### src/rtl/imem_loader_pkg.sv
// Shared definitions for the instruction-memory loader and the memory write model:
// state encoding and the byte order used when packing host bytes into words.
package imem_loader_pkg;

    typedef enum logic [1:0] {
        IDLE  = 2'd0,
        RECV  = 2'd1,
        WRITE = 2'd2,
        DONE  = 2'd3
    } state_t;

    // Instruction words are big-endian: the first byte received is the MSB.
    localparam logic BIG_ENDIAN = 1'b1;

    function automatic logic [4:0] lane_shift(input logic [1:0] idx);
        logic [4:0] sh;
        if (BIG_ENDIAN) begin
            sh = {~idx, 3'b000};
        end else begin
            sh = {idx, 3'b000};
        end
        return sh;
    endfunction

    function automatic logic [31:0] insert_byte(input logic [31:0] word,
                                                input logic [1:0]  idx,
                                                input logic [7:0]  data);
        logic [4:0] sh;
        sh = lane_shift(idx);
        return (word & ~(32'h0000_00FF << sh)) | ({24'h00_0000, data} << sh);
    endfunction

endpackage

### src/rtl/byte_assembler.sv
// Packs accepted host bytes into a 32-bit instruction word and flags when
// the fourth byte of the word has landed.
module byte_assembler
    import imem_loader_pkg::*;
(
    input  logic        clk,
    input  logic        reset,
    input  logic        clear,
    input  logic        accept,
    input  logic        consume,
    input  logic [7:0]  byte_in,
    output logic [31:0] word,
    output logic        last_byte,
    output logic        word_full
);

    logic [1:0]  idx_r;
    logic [31:0] word_r;
    logic        word_full_r;

    // Byte index, word register and full flag; clear restarts a load.
    always_ff @(posedge clk or negedge reset) begin
        if (!reset) begin
            idx_r       <= 2'd0;
            word_r      <= 32'h0000_0000;
            word_full_r <= 1'b0;
        end else if (clear) begin
            idx_r       <= 2'd0;
            word_r      <= 32'h0000_0000;
            word_full_r <= 1'b0;
        end else begin
            if (accept) begin
                word_r <= insert_byte(word_r, idx_r, byte_in);
                idx_r  <= idx_r + 2'd1;
            end
            if (accept && (idx_r == 2'd3)) begin
                word_full_r <= 1'b1;
            end else if (consume) begin
                word_full_r <= 1'b0;
            end
        end
    end

    assign word      = word_r;
    assign last_byte = (idx_r == 2'd3);
    assign word_full = word_full_r;

endmodule

### src/rtl/imem_loader.sv
// Boot loader: assembles a host byte stream into big-endian words, writes them
// to instruction memory and holds the fetch pipeline until the load completes.
module imem_loader
    import imem_loader_pkg::*;
#(
    parameter int                ADDR_W    = 8,
    parameter logic [ADDR_W-1:0] BASE_ADDR = {ADDR_W{1'b0}}
) (
    input  logic              clk,
    input  logic              reset,
    input  logic              start,
    input  logic [ADDR_W-3:0] word_count,
    input  logic              in_valid,
    input  logic [7:0]        in_data,
    output logic              in_ready,
    output logic              mem_we,
    output logic [ADDR_W-1:0] mem_addr,
    output logic [31:0]       mem_wdata,
    output logic              pc_hold,
    output logic              busy,
    output logic              done,
    output logic [7:0]        checksum
);

    localparam int                CNT_W    = ADDR_W - 2;
    localparam logic [CNT_W-1:0]  CNT_ZERO = {CNT_W{1'b0}};
    localparam logic [CNT_W-1:0]  CNT_ONE  = CNT_W'(1'b1);
    localparam logic [ADDR_W-1:0] ADDR_STEP = ADDR_W'(3'd4);

    state_t            state_r;
    state_t            state_next_s;
    logic [CNT_W-1:0]  remaining_r;
    logic [CNT_W-1:0]  remaining_next_s;
    logic [ADDR_W-1:0] addr_r;
    logic [ADDR_W-1:0] addr_next_s;
    logic [7:0]        checksum_r;
    logic [7:0]        checksum_next_s;
    logic              in_ready_r;
    logic              mem_we_r;
    logic              busy_r;
    logic              done_r;

    logic              accept_s;
    logic              clear_s;
    logic              consume_s;
    logic              last_byte_s;
    logic              word_full_s;
    logic [31:0]       word_s;

    assign accept_s  = in_valid && in_ready_r && (state_r == RECV);
    assign clear_s   = (state_r == IDLE) && start;
    assign consume_s = (state_r == WRITE);

    byte_assembler u_byte_assembler (
        .clk       (clk),
        .reset     (reset),
        .clear     (clear_s),
        .accept    (accept_s),
        .consume   (consume_s),
        .byte_in   (in_data),
        .word      (word_s),
        .last_byte (last_byte_s),
        .word_full (word_full_s)
    );

    // Next-state, remaining count, address and checksum.
    always_comb begin
        state_next_s     = state_r;
        remaining_next_s = remaining_r;
        addr_next_s      = addr_r;
        checksum_next_s  = checksum_r;
        case (state_r)
            IDLE: begin
                if (start) begin
                    checksum_next_s = 8'h00;
                    addr_next_s     = BASE_ADDR;
                    if (word_count != CNT_ZERO) begin
                        remaining_next_s = word_count;
                        state_next_s     = RECV;
                    end else begin
                        remaining_next_s = CNT_ZERO;
                        state_next_s     = DONE;
                    end
                end else begin
                    state_next_s = IDLE;
                end
            end
            RECV: begin
                if (accept_s) begin
                    checksum_next_s = checksum_r + in_data;
                    if (last_byte_s) begin
                        state_next_s = WRITE;
                    end else begin
                        state_next_s = RECV;
                    end
                end else begin
                    state_next_s = RECV;
                end
            end
            WRITE: begin
                // A WRITE without a complete word means corrupted state: end the load.
                if (word_full_s) begin
                    remaining_next_s = remaining_r - CNT_ONE;
                    addr_next_s      = addr_r + ADDR_STEP;
                    if (remaining_r != CNT_ONE) begin
                        state_next_s = RECV;
                    end else begin
                        state_next_s = DONE;
                    end
                end else begin
                    state_next_s = DONE;
                end
            end
            DONE: begin
                state_next_s = IDLE;
            end
            default: begin
                state_next_s = IDLE;
            end
        endcase
    end

    // State, counters and the registered output strobes decoded from the next state.
    always_ff @(posedge clk or negedge reset) begin
        if (!reset) begin
            state_r     <= IDLE;
            remaining_r <= CNT_ZERO;
            addr_r      <= BASE_ADDR;
            checksum_r  <= 8'h00;
            in_ready_r  <= 1'b0;
            mem_we_r    <= 1'b0;
            busy_r      <= 1'b0;
            done_r      <= 1'b0;
        end else begin
            state_r     <= state_next_s;
            remaining_r <= remaining_next_s;
            addr_r      <= addr_next_s;
            checksum_r  <= checksum_next_s;
            in_ready_r  <= (state_next_s == RECV);
            mem_we_r    <= (state_next_s == WRITE);
            busy_r      <= (state_next_s != IDLE);
            done_r      <= (state_next_s == DONE);
        end
    end

    assign in_ready  = in_ready_r;
    assign mem_we    = mem_we_r;
    assign mem_addr  = addr_r;
    assign mem_wdata = word_s;
    assign pc_hold   = busy_r;
    assign busy      = busy_r;
    assign done      = done_r;
    assign checksum  = checksum_r;

endmodule
### config.mk
export PLATFORM = ihp-sg13g2
export DESIGN_NAME = imem_loader
export DESIGN_NICKNAME = d
export VERILOG_FILES = /design/src/rtl/imem_loader_pkg.sv /design/src/rtl/byte_assembler.sv /design/src/rtl/imem_loader.sv
export SDC_FILE = /design/constraint.sdc
export NUM_CORES = 1
export LEC_CHECK = 0
export BUFFER_PORTS_ARGS = -buffer_cell sg13g2_buf_2
export CORE_UTILIZATION = 55
export DETAILED_ROUTE_END_ITERATION = 12
export PLACE_DENSITY = 0.82
export SETUP_SLACK_MARGIN = 0.4
export SLEW_MARGIN = 10
export SYNTH_ARGS = -nofsm -noshare
export SYNTH_HDL_FRONTEND = slang
export SYNTH_SLANG_ARGS = --single-unit
### constraint.sdc
create_clock -name clk -period 1.7 [get_ports clk]
set_input_delay 0.51 -clock clk [delete_from_list [all_inputs] [get_ports clk]]
set_output_delay 0.51 -clock clk [all_outputs]
set_load 0.02 [all_outputs]
==> metrics, run 1 <==
status=finished with violations; violated checks=max-fanout violations; area grow syn2layout=20.96%; die area=0.01849 sq mm; R2R cell count=7; Routability Congestion=about 0.50; Core Box Area=0.009859 sq mm; syn_area_per_cell=16.69 sq um; Min-Delay Startpoint=u_byte_assembler.word[4]; cell depth of the worst setup path=8; mean routed wirelength per cell=25.50 um; Worst path top cell family by delay=simple AND/OR/NAND/NOR gates; Die Y=approximately 140 um; Worst R2R Setup Slack=0.46 ns; RR Startpoint=state_r[0]; Hold WS=0.2852 ns; critical-path cell list=buf_2 -> a21oi_1 -> a221oi_1 -> buf_2 -> nor4_2 -> or3_1 -> nand4_1 -> nand3b_1; I/O Pins=71; CTS tree=built; Worst Hold Class=flip-flop to flip-flop; largest net degree at the start of global routing=17; fin crit share=0.7367; Max VDD drop=12.97 mV; crit start category=input pin; post-synthesis cell type count=38; clock slew at reported path FFs=0.03 ns; hpwl dp=8802 um; max_cap viols=0; top post-synthesis cells by area=dfrbpq_1 53%, o21ai_1 8.6%, nand2_1 6.1%; htree depth=4; Crit. End Element=flip-flop; via count=2798; max-fanout violation count=1; RSZ-0062 raised after global routing=no; hold path cells=2; endpoints failing setup=0; Final min period=1.252 ns; Total GRT Usage=0.08713; slew margin rel.=0.8536; DR iter-0 viols=200; Initial Utilization=0.5688; Synth area leader=dfrbpq_1; Tightest Pin Transition=0.3672 ns; final-report hold violation count=0; Tapcells=0; fillers=approximately 470; Max Root-Sink Buffers=2; TNS Setup=0 ns; Leakage Power=0.2374 uW; vias in the first global route=around 2700; R2R Path End=u_byte_assembler.word[28]; crit-path most repeated cell=buf_2; DRC viols=0; drt pass-1 iters=4; sequential share of the synthesized area=0.5329; Ant. Diodes=0; # rows=26; CTS Sinks=61; cell area after synthesis=0.005608 sq mm; Max stage delay on crit path=about 0.19 ns; grt total ovfl=0; antenna violations before repair=0; flops & latches, synth=61; Min-Delay Endpoint=u_byte_assembler.word[4]; worst-path fanout max=4; Critical Path AT=about 1.5 ns; Crit-path slowest cell=nor4_2; share of the synthesized area in the top cell type=0.5329; pwr dens=821.5 mW/mm^2; drt total wl=11480 um; global-route wire length before repair=17680 um; clock buffer count from CTS=17; worst path buffer plus inverter count=2; Clk Latency, worst-skew pair=0.33 ns; hold buffers post-CTS=0; WS Path Type=input pin to flip-flop; vias per inst=6.218; count of final max-slew check failures=0; share of cells above drive strength 1=0.2511; Root Buffer=buf_4; die width=136.0 um; Post-Synthesis Cells=roughly 340; Fmax=798.5 MHz; Port Buf Inserts=a little under 70; Final Skew=0.005778 ns; worst path required time=1.91 ns; Warnings, synthesis=1; final antenna-violating net count=0; nets=approximately 470
-- registers in the layout (all words and copies together), names as in the netlist, 2 cells and up --
register                count
mem_addr                    6
checksum                    8
u_byte_assembler.word      32
u_byte_assembler.idx_r      2
state_r                     2
remaining_r                 6
-- power by group --
| part | internal [uW] | switching (uW) | total [uW] |
|---|---|---|---|
| combinational | 618 | 914 | 1530 |
| sequential | 2670 | 265 | 2940 |
| clock | 712 | 393 | 1110 |
| total | 4000 | 1570 | 5570 |
-- per-stage QoR --
stage	total power, uW	instance area (sq um)	instances	setup slack, ns	utilization
2_1_floorplan	3862	5616	337	0.3089	-
3_3_place_gp	4368	6289	424	0.1725	0.6378
3_5_place_dp	4440	6303	426	0.09918	0.6393
4_1_cts	5560	6722	447	0.4015	0.6818
5_1_grt	5848	6784	450	0.3957	0.6881
6_report	5573	6784	450	0.4476	0.6881
-- layout make-up --
type                    count  area, sq um  share of cell area
flip-flops and latches     61         2996              0.4416
multi-input cells         235         2270              0.3346
repair buffers            113        992.5              0.1463
clock buffers              17        391.9             0.05777
inverters                  19        103.4             0.01524
clock inverters             3        16.33            0.002407
tie cells                   2        14.52            0.002140
-- kinds of logic after synthesis --
kind of cell	share of synthesized area
buffers and inverters	0.06503
AOI/OAI and AO/OA	0.1468
xor gates and xnor gates	0.03106
and+or+nand+nor	0.2197
muxes	0.003235
DFF	0.5329
other	0.001294
-- worst max path at each step --
| stage | end | start | slack, ns |
|---|---|---|---|
| finish | checksum[6] | in_data[0] | 0.45 |
| global route | u_byte_assembler.word[28] | state_r[0] | 0.40 |
| CTS | checksum[5] | state_r[0] | 0.40 |
| detailed placement | checksum[6] | in_data[0] | 0.1 |
| global placement | checksum[5] | in_data[2] | 0.17 |
| floorplan | checksum[5] | in_data[2] | 0.31 |
-- synth_stat cells, drive strengths merged --
library cell,count
xnor2,8
a22oi,5
inv,19
nand3b,3
or2,3
o21ai,53
nand3,27
nand2,52
nor4,5
nor3,11
or4,1
tielo,1
nand2b,7
and3,1
nand4,1
nor2,16
dfrbpq,61
and4,1
a21oi,16
or3,4
buf,20
a21o,7
nor2b,2
mux2,1
and2,4
a221oi,3
xor2,4
-- repair_timing --
item,in CTS,in global routing
pin swaps,1,2
setup buffers,1,3
gates resized for setup,1,8
endpoints found under the setup margin,3,19
-- routing by layer --
layer,wire (um),vias up,GRT usage
Metal1,-,1422,-
Metal5,29,-,0
Metal3,4899,69,0.1318
Metal4,336,4,0
Metal2,6211,1303,0.2279
-- placed cells by master (no fill, tap or decap), types with 2 or more instances in the layout --
cell / count
o21ai_1: 53
xnor2_1: 8
buf_4: 2
nor4_1: 2
buf_2: 73
and2_1: 4
nand3_1: 27
a21oi_1: 14
nand2_1: 47
dfrbpq_1: 57
nand2b_1: 6
a21oi_2: 2
nor2_1: 14
a221oi_1: 3
inv_1: 22
xor2_1: 4
or3_1: 4
nor3_1: 10
buf_8: 18
dfrbpq_2: 4
tielo: 2
buf_1: 37
a22oi_1: 5
nand2_2: 5
nor2_2: 2
nor4_2: 3
or2_1: 3
nand3b_1: 3
a21o_1: 7
-- worst reg2reg max path: stages, from the launching register on --
cell and delay (ns):
dfrbpq_1 0.20, nor2b_2 0.14, nand3_1 0.09, buf_4 0.10, nor3_2 0.30, buf_8 0.18, nand2_1 0.06, o21ai_1 0.04
No activity file was read; power rests on OpenSTA's default activity.
==> inputs of run 2 (changes only) <==
CORE_UTILIZATION = 50   (was 55)
PLACE_DENSITY = 0.78   (was 0.82)
clock period = 1.1 ns   (was 1.7 ns; I/O delays follow)
==> run 2 against run 1 <==
The run ends with max-fanout violations, negative setup slack unresolved. Clock power up 77%. Via count grew 43%. Count of clock-buffer cells in the layout grew 12. Combinational power rose to 3.4 times the previous value. First-iteration DRC count grew to 2.8 times the previous value. Global-route usage rose by 3.2 points. Core utilization is 22 points higher. Critical path type is now flip-flop to flip-flop. Largest cell class is now buffers.
==> metrics, run 2 (same netlist as run 1, synthesis figures left out) <==
status=finished with violations; violated checks=max-fanout violations, negative setup slack; # rows=27; drt total wl=20280 um; slew margin rel.=0.8817; final antenna-violating net count=0; DR iter-0 viols=about 570; Inst Count DP=approximately 470; pwr dens=about 1200 mW/mm^2; global-route wire length before repair=approximately 26000 um; max-fanout violation count=1; DRC viols=0; Port Buf Inserts=68; drt pass-1 iters=5; final-report hold violation count=0; max reg flops=32; Max Root-Sink Buffers=2; final core occ=0.9044; antenna violations before repair=0; Max VDD drop=between 15 and 20 mV; hpwl dp=9344 um; RSZ-0062 raised after global routing=yes; Fmax=about 690 MHz; CTS tree=built; vias per inst=6.775; endpoints failing setup=37; WL Metal4=3044 um; Hold WS=0.1993 ns; R2R cell count=9; worst-path fanout max=4; share of cells above drive strength 1=0.4424; clock slew at reported path FFs=0.03 ns; hold buffers post-CTS=0; die area=0.01986 sq mm; count of final max-slew check failures=0; Worst Setup SP=checksum[2]; worst path required time=roughly 1.3 ns; Post-DP Area=0.006891 sq mm; largest net degree at the start of global routing=17; Leakage Power=slightly above 0.2 uW; clock buffer count from CTS=17; via count=3997; Worst R2R Setup Slack=-0.35 ns; Final Skew=0.005148 ns; max_cap viols=0; Initial Utilization=0.5204; fin area=0.009747 sq mm; RR Startpoint=checksum[2]; Crit. End Element=flip-flop; htree depth=4; Final min period=1.455 ns; R2R Path End=checksum[5]; Post-Layout Cell Count=590; vias in the first global route=about 3400; Die Y=140.9 um; area grow syn2layout=73.79%; mean routed wirelength per cell=34.37 um; crit start category=flip-flop; most common cell after layout, fill and taps aside=buf_1; Core Box Area=approximately 0.011 sq mm; Tapcells=0; I/O Pins=71; Critical Path AT=1.66 ns; Tightest Pin Transition=roughly 0.3 ns; Worst Hold Class=input pin to flip-flop; WS Path Type=flip-flop to flip-flop; nets=595; commonest non-fill, non-tap cells in the layout=115 x buf_1, 104 x buf_8, 53 x o21ai_1, 53 x dfrbpq_2, 36 x buf_2; WL Metal3=7177 um; Total GRT Usage=0.1190; grt total ovfl=0; die width=140.9 um; Root Buffer=buf_4; TNS Setup=-2.767 ns; fin crit share=1.323; CTS Sinks=61; Routability Congestion=approximately 0.54; Clk Latency, worst-skew pair=0.34 ns; Ant. Diodes=0; Worst Setup EP=checksum[5]; Setup WS post-layout=-0.3548 ns; Metal2 WL=9996 um
-- run 2: power breakdown --
group          internal [uW]  switching (uW)  total, uW
combinational           2950            2270       5220
sequential              4240             515       4760
clock                   1230             746       1970
-- run 2: layout make-up --
type / instances / area [sq um]
Clock buffer: 29 / 479.0
Clock inverter: 3 / 16.33
Fill cell: 254 / 1031
Inverter: 19 / 110.7
Multi-Input combinational cell: 235 / 2411
Sequential cell: 61 / 3084
Tie cell: 2 / 14.52
Timing Repair Buffer: 241 / 3631
-- run 2: stage by stage --
stage	total power, uW	setup slack [ns]
floorplan	6122	-0.1110
global placement	7108	-0.2094
detailed placement	7215	-0.2902
CTS	10970	-0.07459
global route	12380	-0.4029
finish	11950	-0.3548
-- run 2: worst min path at each step --
stage / start / endpoint / slack [ns] / cells past startpoint
2_1_floorplan: remaining_r[5] / remaining_r[5] / 0.27 / 2
3_3_place_gp: u_byte_assembler.word[17] / u_byte_assembler.word[17] / 0.28 / 2
3_5_place_dp: u_byte_assembler.word[17] / u_byte_assembler.word[17] / 0.28 / 2
4_1_cts: word_count[0] / remaining_r[0] / 0.19 / 3
5_1_grt: word_count[0] / remaining_r[0] / 0.17 / 3
6_report: word_count[0] / remaining_r[0] / 0.20 / 3
-- run 2: timing repair --
item / CTS / global route
pin swaps: 40 / 22
endpoints found under the setup margin: 112 / 112
gates cloned: 0 / 0
setup buffers: 60 / 31
gates resized for setup: 177 / 39
-- run 2: critical path, cell delays in order, from the launching register on --
cell	delay (ns)
dfrbpq_2	0.21
buf_1	0.09
nand2_2	0.08
a221oi_1	0.19
buf_2	0.15
buf_1	0.08
nor3_1	0.05
or3_1	0.18
a221oi_1	0.18
o21ai_1	0.11
-- run 2: metal layers --
layer / global-route usage / vias to the layer above / share of wire
Metal5: 0 / - / 0.0029
Metal4: 0.01428 / 10 / 0.15
Metal3: 0.1493 / 394 / 0.35
Metal2: 0.3374 / 1888 / 0.49
Metal1: - / 1705 / -
==> inputs of run 3 (changes only) <==
CORE_UTILIZATION = 25   (was 50)
CTS_BUF_LIST = sg13g2_buf_4 sg13g2_buf_8   (was default)
PLACE_DENSITY = default   (was 0.78)
RECOVER_POWER = 100   (was default)
==> run 3 against run 2 <==
The run still ends with max-fanout violations, negative setup slack unresolved. Clock skew barely moved. Combinational power down 11%. Register-to-register slack improved by 0.31 ns. Cell area decreased by 4.2%. Fmax increased by 27%. Non-clock buffer count is 13 lower. Routed wire length down 29%. Critical endpoint is now checksum[4]. Largest power group is now registers.
==> metrics, run 3 (same netlist as run 1, synthesis figures left out) <==
antenna violations before repair=0; clock buffer count from CTS=17; Final min period=1.148 ns; GR Metal4 Demand/Resource=0; crit start category=input pin; Total GRT Usage=0.05703; drt total wl=14340 um; final antenna-violating net count=0; worst-path fanout max=7; Port Buf Inserts=68; Worst Hold Class=input pin to flip-flop; htree depth=4; mean routed wirelength per cell=24.86 um; commonest non-fill, non-tap cells in the layout=102 x buf_1, 91 x buf_8, 53 x o21ai_1; CTS tree=built; Worst Setup SP=in_data[2]; Die Y=184.8 um; area grow syn2layout=66.58%; Final Skew=0.004802 ns; via count=3155; max_cap viols=0; Routability Congestion=0.5013; nets=582; most common cell after layout, fill and taps aside=buf_1; RR Startpoint=checksum[1]; GRT Metal2 Usage=0.1495; GRT Max-Usage Layer=Metal2; pwr dens=1194 mW/mm^2; die area=roughly 0.034 sq mm; Root Buffer=buf_8; slew margin rel.=0.9010; Tightest Pin Transition=around 0.25 ns; CTS Sinks=61; worst path required time=roughly 1.2 ns; # rows=39; WS Path Type=input pin to flip-flop; drt pass-1 iters=4; pre-CTS setup slack=-0.2814 ns; Clk Latency, worst-skew pair=0.23 ns; hpwl dp=10170 um; DR iter-0 viols=231; violated checks=max-fanout violations, negative setup slack; Fmax=about 870 MHz; grt total ovfl=0; post-route total power=11150 uW; count of final max-slew check failures=0; global-route wire length before repair=roughly 22000 um; max-fanout violation count=1; Min-Delay Startpoint=in_data[1]; fin crit share=1.043; vias in the first global route=3162; Leakage Power=0.8814 uW; die width=184.8 um; Initial Utilization=0.2548; share of cells above drive strength 1=0.4003; Crit. End Element=flip-flop; largest net degree at the start of global routing=17; clock slew at reported path FFs=around 0.03 ns; final-report hold violation count=0; DRC viols=0; Setup WS post-layout=-0.04780 ns; status=finished with violations; Max Root-Sink Buffers=2; max reg flops=32; RSZ-0062 raised after global routing=yes; vias per inst=5.468; Tapcells=0; Critical Path AT=1.26 ns; I/O Pins=71; Ant. Diodes=0; Metal3 Use GR=0.08547; Max VDD drop=17.27 mV; endpoints failing setup=7; Core Box Area=0.02201 sq mm
run 3: cell type report:
| cell class | count | area [sq um] |
|---|---|---|
| clock buffer | 17 | 401.0 |
| clock inverter | 15 | 81.65 |
| fill | 1357 | 12660 |
| inverter | 19 | 110.7 |
| multi-input combinational | 235 | 2446 |
| sequential | 61 | 3045 |
| tie | 2 | 14.52 |
| timing repair buffer | 228 | 3244 |
run 3: critical path, stage by stage:
cell      delay, ns
buf_2          0.10
buf_2          0.11
o21ai_1        0.10
a221oi_1       0.09
nor3_1         0.17
xnor2_1        0.13
a21o_1         0.13
a21o_1         0.09
run 3: per-stage QoR:
stage	instance area (sq um)	utilization	hold slack (ns)	setup TNS (ns)	std cells
after floorplan	5797	-	0.2721	-0.3736	337
final	9342	0.4245	0.2952	-0.1600	577
after global routing	9342	0.4245	0.2871	-2.544	577
after detailed placement	6855	0.3115	0.2824	-4.642	468
after CTS	9065	0.4119	0.2834	-0.04652	554
after global placement	6855	0.3115	0.2767	-3.646	468
run 3: path summary, 6_finish.rpt:
check / endpoint / slack [ns] / cells after the start
max: checksum[4] / -0.05 / 8
min: u_byte_assembler.word[9] / 0.30 / 3
max reg2reg: checksum[3] / -0.04 / 8
min reg2reg: remaining_r[5] / 0.31 / 2
max in group asynchronous: u_byte_assembler.word[1] / 0.10 / 3
min in group asynchronous: checksum[7] / 0.41 / 1
run 3: report_power, final:
group	switching, uW	internal (uW)
Sequential	455	4190
Combinational	1850	2770
Clock	721	1160
Total	3030	8130
run 3: per-layer routing:
metal	up-vias	wire length, um
Metal1	1676	-
Metal2	1392	8209
Metal3	87	5721
Metal4	0	414
Metal5	-	0
run 3: what timing repair did:
| item | 4_1_cts | 5_1_grt |
|---|---|---|
| setup buffers | 54 | 23 |
| gates cloned | 0 | 0 |
| endpoints found under the setup margin | 112 | 112 |
| pin swaps | 28 | 22 |
| hold buffers | 0 | 0 |
| resized for setup | 177 | 30 |
